[config.mk]
export PLATFORM = asap7
export DESIGN_NAME = fetch_stage
export DESIGN_NICKNAME = d
export VERILOG_FILES = /design/src/rtl/fetch_stage.sv
export SDC_FILE = /design/constraint.sdc
export NUM_CORES = 1
export LEC_CHECK = 0
export BUFFER_PORTS_ARGS = -buffer_cell BUFx2_ASAP7_75t_R
export CAP_MARGIN = 20
export CORE_MARGIN = 2
export CORE_UTILIZATION = 57
export CORNER = TC
export CTS_CLUSTER_DIAMETER = 50
export DETAILED_ROUTE_END_ITERATION = 10
export PLACE_DENSITY = 0.88
export SETUP_SLACK_MARGIN = 10.0
export SYNTH_ARGS = -nofsm -noshare
export SYNTH_HDL_FRONTEND = slang
export SYNTH_SLANG_ARGS = --single-unit
[constraint.sdc]
# times in ps, capacitances in fF
create_clock -name clk -period 1020 [get_ports clk]
set_clock_uncertainty 5 [all_clocks]
set_input_delay 51 -clock clk [delete_from_list [all_inputs] [get_ports clk]]
set_output_delay 51 -clock clk [all_outputs]
set_load 5 [all_outputs]
[src/rtl/fetch_stage.sv]
`default_nettype none
// ============================================================================
//  Module   : fetch_stage
//  Purpose  : Instruction-fetch stage of a 5-stage pipeline. Holds the fetch
//             PC, drives the instruction memory address combinationally and
//             registers the fetched word into the IF/ID pipeline register.
//             Handles hazard stalls, MEM-stage redirects (inserting a single
//             bubble), a one-cycle boot state after reset, a counter of
//             accepted instructions and a sticky misaligned-target flag.
//  Ports    :
//    clk            in   1   rising-edge clock
//    rst            in   1   synchronous active-high reset
//    stall          in   1   hazard hold request (freezes PC and IF/ID)
//    redirect       in   1   taken branch / jump from MEM stage
//    redirect_pc    in  32   redirect target address
//    imem_addr      out 32   instruction memory address (= pc)
//    imem_data      in  32   instruction word at imem_addr (same cycle)
//    pc             out 32   current fetch PC
//    if_id_inst     out 32   registered instruction for decode
//    if_id_pc_next  out 32   registered pc+4 of that instruction
//    if_id_valid    out  1   1 = if_id_inst is a real fetched instruction
//    fetch_state    out  2   BOOT=0, RUN=1, HOLD=2, SQUASH=3
//    fetch_count    out 32   instructions accepted into IF/ID (wraps)
//    misalign_err   out  1   sticky: a redirect target had bits[1:0] != 0
//  Revision : 1.0  initial release
// ============================================================================
module fetch_stage #(
  parameter logic [31:0] RESET_PC = 32'h0000_0000,
  parameter logic [31:0] NOP_INST = 32'h0000_0000
) (
  input  logic        clk,
  input  logic        rst,
  input  logic        stall,
  input  logic        redirect,
  input  logic [31:0] redirect_pc,
  output logic [31:0] imem_addr,
  input  logic [31:0] imem_data,
  output logic [31:0] pc,
  output logic [31:0] if_id_inst,
  output logic [31:0] if_id_pc_next,
  output logic        if_id_valid,
  output logic [1:0]  fetch_state,
  output logic [31:0] fetch_count,
  output logic        misalign_err
);

  typedef enum logic [1:0] {
    ST_BOOT   = 2'd0,
    ST_RUN    = 2'd1,
    ST_HOLD   = 2'd2,
    ST_SQUASH = 2'd3
  } state_t;

  state_t      state_q, state_d;
  logic [31:0] pc_q, pc_d;
  logic [31:0] inst_q, inst_d;
  logic [31:0] pc_next_q, pc_next_d;
  logic        valid_q, valid_d;
  logic [31:0] count_q, count_d;
  logic        misalign_q, misalign_d;
  logic [31:0] pc_plus4;

  // Natural 32-bit add: 0xFFFF_FFFC + 4 wraps to 0 silently.
  assign pc_plus4 = pc_q + 32'd4;

  always_comb begin
    // Default: everything holds.
    state_d    = state_q;
    pc_d       = pc_q;
    inst_d     = inst_q;
    pc_next_d  = pc_next_q;
    valid_d    = valid_q;
    count_d    = count_q;
    misalign_d = misalign_q;

    case (state_q)
      // Boot lasts exactly one cycle and ignores stall/redirect so the
      // first fetch always starts cleanly from RESET_PC.
      ST_BOOT: begin
        state_d = ST_RUN;
      end
      default: begin
        if (redirect) begin
          // Low address bits are dropped; a misaligned target is only
          // reported, never trapped. IF/ID becomes a bubble, which also
          // discards any instruction held there by a concurrent stall.
          pc_d       = {redirect_pc[31:2], 2'b00};
          inst_d     = NOP_INST;
          valid_d    = 1'b0;
          state_d    = ST_SQUASH;
          misalign_d = misalign_q | (|redirect_pc[1:0]);
        end else if (stall) begin
          state_d = ST_HOLD;
        end else begin
          pc_d      = pc_plus4;
          inst_d    = imem_data;
          pc_next_d = pc_plus4;
          valid_d   = 1'b1;
          count_d   = count_q + 32'd1;
          state_d   = ST_RUN;
        end
      end
    endcase
  end

  always_ff @(posedge clk) begin
    if (rst) begin
      state_q    <= ST_BOOT;
      pc_q       <= RESET_PC;
      inst_q     <= NOP_INST;
      pc_next_q  <= 32'h0000_0000;
      valid_q    <= 1'b0;
      count_q    <= 32'h0000_0000;
      misalign_q <= 1'b0;
    end else begin
      state_q    <= state_d;
      pc_q       <= pc_d;
      inst_q     <= inst_d;
      pc_next_q  <= pc_next_d;
      valid_q    <= valid_d;
      count_q    <= count_d;
      misalign_q <= misalign_d;
    end
  end

  assign imem_addr     = pc_q;
  assign pc            = pc_q;
  assign if_id_inst    = inst_q;
  assign if_id_pc_next = pc_next_q;
  assign if_id_valid   = valid_q;
  assign fetch_state   = state_q;
  assign fetch_count   = count_q;
  assign misalign_err  = misalign_q;

endmodule
`default_nettype wire

=== Word level (Yosys, flattened, before mapping) ===
Cells that the tools add are included.

* Bits in registers: 132
* Output and inout bits: 164

* $add $sub $neg: 2
* Eq/ne operators: 1
* Mux-type cells: 9
* Bitwise operators: 4
* Reductions and logical operators: 6

{| class="wikitable"
|+ Operators by type and width
! operator !! number
|-
| 32-bit two-way mux || 4
|-
| 32-bit by 1-bit adder with 32-bit output (second input constant) || 1
|-
| 32-bit by 3-bit adder with 32-bit output (second input constant) || 1
|-
| 2-bit two-way mux || 2
|-
| 2-bit AND reduction || 2
|-
| 2-bit OR reduction || 2
|-
| 1-bit two-way mux || 3
|-
| 1-bit NOT || 3
|-
| 3-bit AND reduction || 1
|-
| 2-bit zero test || 1
|-
| 2-bit by 1-bit != test with 1-bit output (second input constant) || 1
|-
| 1-bit bitwise OR || 1
|}

=== Longest topological paths before layout ===
Gate-level depths: netlist (run 1).

* Depth in word-level cells: 3
* Gate-level depth with buffers: 9
* Mapped depth without buffers: 6

=== Worst setup path before layout (run 1) ===
No wires, ideal clock.

* Kind: in2reg
* Start point: input port redirect
* End point: register count_q[19] (netlist: fetch_count[19])
* Setup time: 20.2 ps
* Arrival: 330.7 ps
* Data required time: 994.8 ps
* Setup slack: 664.1 ps
* Stages on the path: 8
* Buffers on the path: 2
* Cell sequence: BUFx6f > AO211x2 > OR5x1 > BUFx3 > OR4x1 > OR4x1 > OAI21x1 > AND3x2

* Word-level cells in the longest chain between the ends: 2

{| class="wikitable"
|+ Ends and longest elaborated chain
! item !! RTL line !! RTL
|-
| start: declaration || 34 || <nowiki>input logic redirect,</nowiki>
|-
| 1-bit NOT (no line) || - ||
|-
| 3-bit AND reduction (no line) || - ||
|-
| end signal: assignment || 121 || <nowiki>count_q <= count_d;</nowiki>
|-
| end: declaration || 59 || <nowiki>logic [31:0] count_q, count_d;</nowiki>
|}

No other way between the ends.
A chain may end at the register's enable or synchronous reset.

=== Worst setup path after layout (run 1) ===
* Start point: input port redirect
* End point: register pc_next_q[6] (netlist: if_id_pc_next[6])

* Word-level cells in the longest chain between the ends: 2

{| class="wikitable"
|+ Ends and longest elaborated chain
! item !! RTL line !! RTL
|-
| 1-bit NOT (no line) || - ||
|-
| 3-bit AND reduction (no line) || - ||
|-
| end signal: assignment || 119 || <nowiki>pc_next_q <= pc_next_d;</nowiki>
|-
| end: declaration || 57 || <nowiki>logic [31:0] pc_next_q, pc_next_d;</nowiki>
|}

No other way between the ends.

==> results of run 1 <==
-- cell type report --
class / count / area share, %
clock inverters: 1 / 0.0635
well taps: 92 / 2.34
multi-input cells: 434 / 38.9
flip-flops and latches: 128 / 32.5
inverters: 138 / 5.27
tie cells: 6 / 0.229
clock buffers: 30 / 4.49
repair buffers: 254 / 16.2
-- cell families after synthesis --
family                    synth area share, %
and+or+nand+nor                          23.1
buffers and inverters                    12.7
AOI/OAI and AO/OA                        20.8
DFF                                      39.8
xor gates and xnor gates                 3.62
other                                  0.0466
-- power by group --
part           total, mW  switching [mW]  internal [mW]
clock              0.157          0.0573         0.0993
combinational     0.0687          0.0413         0.0274
sequential         0.163         0.00522          0.158
total              0.389           0.104          0.285
-- worst register-to-register path, stage delays in order (launching register included) --
cell	delay [ps]
DFFHQNx1	64
AO211x2	77
OR5x1	88
OR4x1	68
OR4x1	57
OAI21x1	17
AND3x2	29
-- placed cells by master, fill, tap and decap left out, types with 4 or more instances in the layout --
cell / n
INVx1: 137
AO32x1: 4
DFFHQNx1: 128
OR4x1: 24
BUFx3: 4
OAI21x1: 18
BUFx4f: 7
OR3x1: 42
BUFx2: 252
TIELOx1: 6
BUFx10: 20
OA21x2: 15
AO22x1: 35
NAND2x1: 45
AO21x1: 49
AND4x1: 4
AOI21x1: 16
XNOR2x2: 18
AND3x1: 29
OR2x2: 16
NOR2x1: 16
AND2x2: 54
OA211x2: 29
OR5x1: 6
-- per-layer routing --
metal | track usage (%) | share of wire (%)
M7 | 0 | 0
M6 | 0 | 0
M5 | 3.43 | 5.3
M4 | 5.11 | 15
M3 | 17.3 | 43
M2 | 22.2 | 37
-- metrics by stage --
step / utilization (%) / hold WS [ps] / power (mW)
detailed placement: 68.0 / 62.2 / 0.234
finish: 72.5 / 3.40 / 0.389
global placement: 68.0 / 60.3 / 0.234
CTS: 71.5 / 0.202 / 0.388
global route: 72.5 / 0.0479 / 0.397
floorplan: - / 54.9 / 0.220
-- synth_stat cells, drive strengths merged --
library cell	number	area [µm²]
INV	138	6.04
XOR2	1	0.160
TIELO	1	0.0437
NOR3	1	0.160
AND2	54	4.72
NAND2	45	3.94
AND4	4	0.408
AO221	2	0.292
AOI211	1	0.175
AND5	2	0.233
AOI21	16	1.87
AO32	4	0.467
OAI22	1	0.146
AO22	35	4.59
OR5	6	0.700
NOR2	16	1.40
OR4	24	2.45
AO211	1	0.233
AOI221	2	0.408
AO21	49	4.29
XNOR2	20	3.24
OA211	29	3.38
AND3	30	2.64
OR2	16	1.40
OAI21	18	2.10
BUF	79	5.85
OR3	42	3.67
DFFHQN	128	37.3
OA21	15	1.53
-- worst paths after layout --
check | from | to | slack, ps | cells past startpoint
worst max-delay path | redirect | if_id_pc_next[6]$_SDFFE_PP0P_ | 531 | 8
worst min-delay path | imem_data[21] | if_id_inst[21]$_SDFFE_PP0P_ | 3 | 3
worst max register to register | fetch_state[1]$_SDFF_PP0_ | fetch_count[19]$_SDFFE_PP0P_ | 600 | 6
worst min register to register | fetch_count[28]$_SDFFE_PP0P_ | fetch_count[28]$_SDFFE_PP0P_ | 63 | 1
-- registers in the layout, summed over array words and instances, names as in the netlist --
signal and flops:
fetch_count 32, fetch_state 2, if_id_inst 32, if_id_pc_next 30, if_id_valid 1, imem_addr 30, misalign_err 1
-- timing repair --
| action | in CTS | in global routing |
|---|---|---|
| hold buffers | 4 | 21 |
| endpoints found under the hold margin | 4 | 21 |
| gates resized for setup | 0 | 0 |
==> impl_metrics.toml, run 1 <==
[run_status]
status = "completed"

[clock_tree]
cts_tree = "built"
cts_buffers = 17
cts.sinks = 128
path_clk_slew_ps = 14
cts_root_buffer = "BUFx4"
htree_levels = 4
clock_latency_ps = 82
postCtsSetupRepairBufs = 0
clockBufferDepth = 2

[timing]
period_share_pct = 48.0
tns_ps = 0
hold_violations = 0
tightestPinTransition_ps = 260
relSlewSlack_pct = 18.8
fin_crit_ps = 489
max_freq_ghz = 2.04
rsz0062_at_grt = "no"
setup_viol = 0
fin_ws_ps = 531
finalMaxSlewViolations = 0

[cells_and_area]
finalNonFillerCells = 1083
multi_input_comb_area_um2 = 44.6
final_nets = 1047
stdcell_area_um2 = 115
nFillCells = 788
antenna_cells = 0
area_growth_pct = 22.2
seq_area_um2 = 37.3
drive_gt1_share_pct = 42.5

[route]
m4_length_um = 354
drtIter0Drc = 195
m2Wirelength_um = 884
drc = 0
routed_wl_um = 2380
ant_nets = 0
viasPerCell = 7.01
dr.pass1.iters = 4
via_count = 7588
wl_m3_um = 1020
wl_per_cell_um = 2.20

[placement]
port_buffers = 225
dp_slack_ps = 460
dpl.hpwl_um = 1780
gp_congestion = 0.581
dp.cells = 1027
placed_area_um2 = 108

[critical_path]
crit_arrival_ps = 547
worstPathRequired_ps = 1078
cpPeakStageDelay_ps = 133
path_cells = "BUFx2 -> BUFx3 -> INVx1 -> AND3x1 -> BUFx3 -> AND3x1 -> AO21x1 -> AND2x2"
crit_type = "primary input to register"
cp-start-kind = "primary input"
crit_buf_inv = 4
slowest_stage = "INVx1"
cp_max_fo = 55
cpLargestDelayFamily = "buffers and inverters"
cp-end-kind = "register"

[grt]
grt_max_degree = 90
grt_use_total_pct = 9.76
grt_overflow_total = 0
grt_pass1_wl_um = 3560
grt_pass1_vias = 6571

[floorplan]
die_x_um = 16.8
core_um2 = 158
io_pins = 232
dieArea_um2 = 283
die_h_um = 16.8
initial_core_util_pct = 59.3
rows = 46

[synth]
yosysSeqAreaShare_pct = 39.8
yosysWarnings = 1
yosys.cell_types.count = 33
avgSynthCellArea_um2 = 0.120
netlist_area_um2 = 93.9
synthCells = 780
ys_ff_latch = 128

[power]
power_density_mw_per_mm2 = 3390
peakVddDrop_mv = 1.07
p_leak_nw = 109

[job]
maxCapViolCount = 0

[hold_path]
hp-class = "primary input to register"
(Power assumes the default switching activity.)
==> run 2, diff against run 1 <==
--- a/config.mk
+++ b/config.mk
@@ -8,11 +8,11 @@
 export BUFFER_PORTS_ARGS = -buffer_cell BUFx2_ASAP7_75t_R
 export CAP_MARGIN = 20
 export CORE_MARGIN = 2
-export CORE_UTILIZATION = 57
+export CORE_UTILIZATION = 48
 export CORNER = TC
 export CTS_CLUSTER_DIAMETER = 50
 export DETAILED_ROUTE_END_ITERATION = 10
-export PLACE_DENSITY = 0.88
+export PLACE_DENSITY = 0.79
 export SETUP_SLACK_MARGIN = 10.0
 export SYNTH_ARGS = -nofsm -noshare
 export SYNTH_HDL_FRONTEND = slang
==> constraint.sdc (replaced) <==
# times in ps, capacitances in fF
create_clock -name clk -period 420 [get_ports clk]
set_clock_uncertainty 5 [all_clocks]
set_input_delay 21 -clock clk [delete_from_list [all_inputs] [get_ports clk]]
set_output_delay 21 -clock clk [all_outputs]
set_load 5 [all_outputs]
==> run 2 against run 1 <==
Against the previous run: utilization shrank 7.9 points; flip-flop and latch count is the same; combinational power grew to 2.7 times the previous value; worst hold slack better by 1.4 ps; register-to-register slack got worse by 550 ps; clock power grew to 2.6 times the previous value; largest power group is now clock.
==> impl_metrics.toml, run 2 (same netlist as run 1, synthesis figures left out) <==
[run_status]
status = "completed"

[timing]
finalMaxSlewViolations = 0
setup_viol = 0
fin_ws_ps = 49.0
tns_ps = 0
whs_ps = 4.77
relSlewSlack_pct = 46.7
period_share_pct = 88.3
fin_crit_ps = 371
max_freq_ghz = 2.70
tightestPinTransition_ps = 171
hold_violations = 0
rsz0062_at_grt = "no"

[critical_path]
cp_max_fo = 12
crit_arrival_ps = 436
crit_type = "register to register"
cp-start-kind = "register"
worstPathRequired_ps = 485
cp-end-kind = "register"
critical_path.startpoint = "imem_addr[3]$_SDFFE_PP0P_"
reg2reg_from = "imem_addr[3]$_SDFFE_PP0P_"

[clock_tree]
clock_latency_ps = 84
postCtsSetupRepairBufs = 0
cts_root_buffer = "BUFx4"
htree_levels = 4
path_clk_slew_ps = 15
ctsResizeCount = 0
cts_tree = "built"
cts_hold_buf = 123
cts_buffers = 17
cts.sinks = 128
clockBufferDepth = 2

[cells_and_area]
antenna_cells = 0
final_nets = 1154
layout_common_cells = "BUFx2, INVx1, DFFHQNx1"
fin_util_pct = 64.6
area_growth_pct = 31.6
stdcell_area_um2 = 123
final_common_cell = "BUFx2"
drive_gt1_share_pct = 48.1

[power]
peakVddDrop_mv = 3.42
power_density_mw_per_mm2 = 8020
p_leak_nw = 118

[hold_path]
hold_start = "redirect_pc[14]"
hp-class = "primary input to register"

[grt]
grt_overflow_total = 0
grt_pass1_vias = 7225
grt_pass1_wl_um = 3900
grt_use_total_pct = 9.33
grt_max_degree = 54

[route]
dr.pass1.iters = 4
drc = 0
via_count = 8120
drtIter0Drc = 146
ant_nets = 0
routed_wl_um = 2570
m2Wirelength_um = 928
viasPerCell = 6.76
m4_length_um = 348
wl_m3_um = 1180
wl_per_cell_um = 2.14

[floorplan]
core_um2 = 191
dieArea_um2 = 323
rows = 51
initial_core_util_pct = 49.1
io_pins = 232
die_h_um = 18.0
die_x_um = 18.0

[placement]
gp_congestion = 0.544
dp_slack_ps = 62.6
placed_area_um2 = 109
dpl.hpwl_um = 1820
port_buffers = 225

[job]
maxCapViolCount = 0
[run 2: cell count changes in the layout (fill, tap and decap cells not counted), moves of 3 or more]
| cell | previous run | this run |
|---|---|---|
| BUFx2 | 252 | 351 |
| BUFx3 | 4 | 10 |
| BUFx4f | 7 | 4 |
| INVx3 | 1 | 4 |
[run 2: final cells by class]
cell class / count / area (µm²)
clock buffers: 27 / 5.26
clock inverters: 5 / 0.394
fillers: 967 / 67.6
inverters: 138 / 6.05
multi-input cells: 434 / 44.6
flip-flops and latches: 128 / 37.3
well taps: 102 / 2.97
tie cells: 6 / 0.262
repair buffers: 361 / 26.6
[run 2: per-layer routing]
layer  track usage [%]  up-vias  part of all wire (%)
M1                   -     3145                     -
M2                20.6     4190                    36
M3                18.0      654                    46
M4                4.49      131                    14
M5                2.55        0                   4.5
M6                   0        0                     0
M7                   0        -                     0
[run 2: worst paths after layout]
kind | endpoint | depth (start not counted) | slack, ps
worst min register to register | fetch_count[28]$_SDFFE_PP0P_ | 1 | 58
worst min-delay path | imem_addr[14]$_SDFFE_PP0P_ | 6 | 5
worst max-delay path | imem_addr[21]$_SDFFE_PP0P_ | 7 | 49
worst max register to register | imem_addr[21]$_SDFFE_PP0P_ | 7 | 49
[run 2: through the flow]
step           cells  power, mW
2_1_floorplan    785      0.534
3_3_place_gp    1045      0.571
3_5_place_dp    1045      0.572
4_1_cts         1200      0.993
5_1_grt         1201       1.01
6_report        1201      0.991
[run 2: worst max-delay path, cell delays in order, from the launching register on]
cell,delay [ps]
DFFHQNx1,68
OR4x1,63
OR3x1,67
OR4x1,59
OR3x1,33
AO21x1,23
AOI21x1,12
BUFx2,23
[run 2: where the power goes]
| part | internal, mW | switching (mW) | leakage [nW] |
|---|---|---|---|
| Combinational | 0.0796 | 0.106 | 81.9 |
| Sequential | 0.383 | 0.0124 | 28.3 |
| Clock | 0.260 | 0.149 | 8.19 |
| Total | 0.723 | 0.267 | 118 |
==> run 3, diff against run 2 <==
--- a/config.mk
+++ b/config.mk
@@ -8,11 +8,11 @@
 export BUFFER_PORTS_ARGS = -buffer_cell BUFx2_ASAP7_75t_R
 export CAP_MARGIN = 20
 export CORE_MARGIN = 2
-export CORE_UTILIZATION = 48
+export CORE_UTILIZATION = 45
 export CORNER = TC
 export CTS_CLUSTER_DIAMETER = 50
 export DETAILED_ROUTE_END_ITERATION = 10
-export PLACE_DENSITY = 0.79
+export PLACE_DENSITY = 0.75
 export SETUP_SLACK_MARGIN = 10.0
 export SYNTH_ARGS = -nofsm -noshare
 export SYNTH_HDL_FRONTEND = slang
==> run 3 against run 2 <==
Against the previous run: clock power is 9.0% higher; critical endpoint unchanged; combinational power hardly changed; die area rose by 5.2%; largest power group unchanged; highest routed layer unchanged.
==> impl_metrics.toml, run 3 (same netlist as run 1, synthesis figures left out) <==
[run_status]
status = "completed"

[timing]
tns_ps = 0
max_freq_ghz = 2.67
whs_ps = 4.37
tightestPinTransition_ps = 166
rsz0062_at_grt = "no"
setup_viol = 0
finalMaxSlewViolations = 0
period_share_pct = 89.3
hold_violations = 0
fin_crit_ps = 375
relSlewSlack_pct = 48.2

[clock_tree]
clockBufferDepth = 2
cts_root_buffer = "BUFx4"
cts_hold_buf = 123
ctsResizeCount = 0
clock_latency_ps = 83
cts.sinks = 128
cts_tree = "built"
cts_buffers = 17
postCtsSetupRepairBufs = 0
path_clk_slew_ps = 16
htree_levels = 4

[route]
dr.pass1.iters = 4
wl_per_cell_um = 2.17
routed_wl_um = 2610
viasPerCell = 6.67
drc = 0
drtIter0Drc = 124
via_count = 8022
ant_nets = 0
m4_length_um = 288
m2Wirelength_um = 1010
wl_m3_um = 1190

[critical_path]
r2r_slack_ps = 45
cp-start-kind = "register"
crit_type = "register to register"
r2r-end = "imem_addr[21]$_SDFFE_PP0P_"
reg2reg_depth = 7
worstPathRequired_ps = 483
reg2reg_from = "imem_addr[3]$_SDFFE_PP0P_"
crit_path_end = "imem_addr[21]$_SDFFE_PP0P_"
cp-end-kind = "register"
cp_max_fo = 12
crit_arrival_ps = 438
critical_path.startpoint = "imem_addr[3]$_SDFFE_PP0P_"

[grt]
grt_overflow_total = 0
grt_pass1_vias = 7347
grt_pass1_wl_um = 3950
grt_use_total_pct = 8.95
grt_max_degree = 70

[hold_path]
hp-class = "primary input to register"

[floorplan]
dieArea_um2 = 340
core_um2 = 202
rows = 52
io_pins = 232
initial_core_util_pct = 46.5
die_h_um = 18.4
die_x_um = 18.4

[placement]
gp_congestion = 0.547
dpl.hpwl_um = 1820
placed_area_um2 = 109
port_buffers = 225

[cells_and_area]
stdcell_area_um2 = 124
area_growth_pct = 32.0
layout_common_cells = "BUFx2, INVx1, DFFHQNx1"
final_nets = 1153
antenna_cells = 0
final_common_cell = "BUFx2"
drive_gt1_share_pct = 48.1

[power]
peakVddDrop_mv = 3.33
power_density_mw_per_mm2 = 8290
p_total_mw = 1.03
p_leak_nw = 119

[job]
maxCapViolCount = 0
[run 3: changes by cell type in the layout (fill, tap and decap cells not counted)]
cell	previous run	this run
INVx6	0	3
BUFx4f	4	2
INVx3	4	2
BUFx10	18	19
BUFx24	2	3
BUFx3	10	9
BUFx6f	2	1
[run 3: how the worst min path moves through the flow]
stage	end	startpoint	slack (ps)	depth (start not counted)
CTS	imem_addr[12]$_SDFFE_PP0P_	redirect_pc[12]	0.2	5
finish	imem_addr[22]$_SDFFE_PP0P_	redirect_pc[22]	4	5
floorplan	imem_addr[22]$_SDFFE_PP0P_	redirect_pc[22]	30	2
global route	if_id_inst[25]$_SDFFE_PP0P_	imem_data[25]	0.7	5
global placement	imem_addr[25]$_SDFFE_PP0P_	redirect_pc[25]	50	3
detailed placement	imem_addr[25]$_SDFFE_PP0P_	redirect_pc[25]	52	3
[run 3: worst max-delay path, stage by stage (launching register included)]
cell	delay, ps
DFFHQNx1	68
OR4x1	64
OR3x1	70
OR4x1	60
OR3x1	33
AO21x1	23
AOI21x1	12
BUFx2	23
[run 3: metrics by stage]
stage               cells  setup slack, ps  utilization, %
detailed placement   1045             63.7            53.9
global placement     1045             67.2            53.9
CTS                  1200             50.9            61.4
finish               1202             45.1            61.4
global route         1202             38.1            61.4
floorplan             785             66.9               -
[run 3: where the power goes]
| part | switching, mW | internal [mW] |
|---|---|---|
| Combinational | 0.106 | 0.0791 |
| Sequential | 0.0124 | 0.383 |
| Clock | 0.160 | 0.286 |
[run 3: final cells by class]
cell class / count / area (µm²)
Sequential cell: 128 / 37.3
Tap cell: 104 / 3.03
Fill cell: 1064 / 77.8
Clock buffer: 26 / 5.60
Clock inverter: 6 / 0.598
Tie cell: 6 / 0.262
Multi-Input combinational cell: 434 / 44.6
Inverter: 138 / 6.05
Timing Repair Buffer: 360 / 26.4
[run 3: per-layer routing]
metal	vias up	GRT usage [%]	share of wire, %
M7	-	0	0
M6	0	0	0
M5	0	2.53	4.3
M4	119	4.03	11
M3	559	17.3	46
M2	4201	19.8	39
M1	3143	-	-
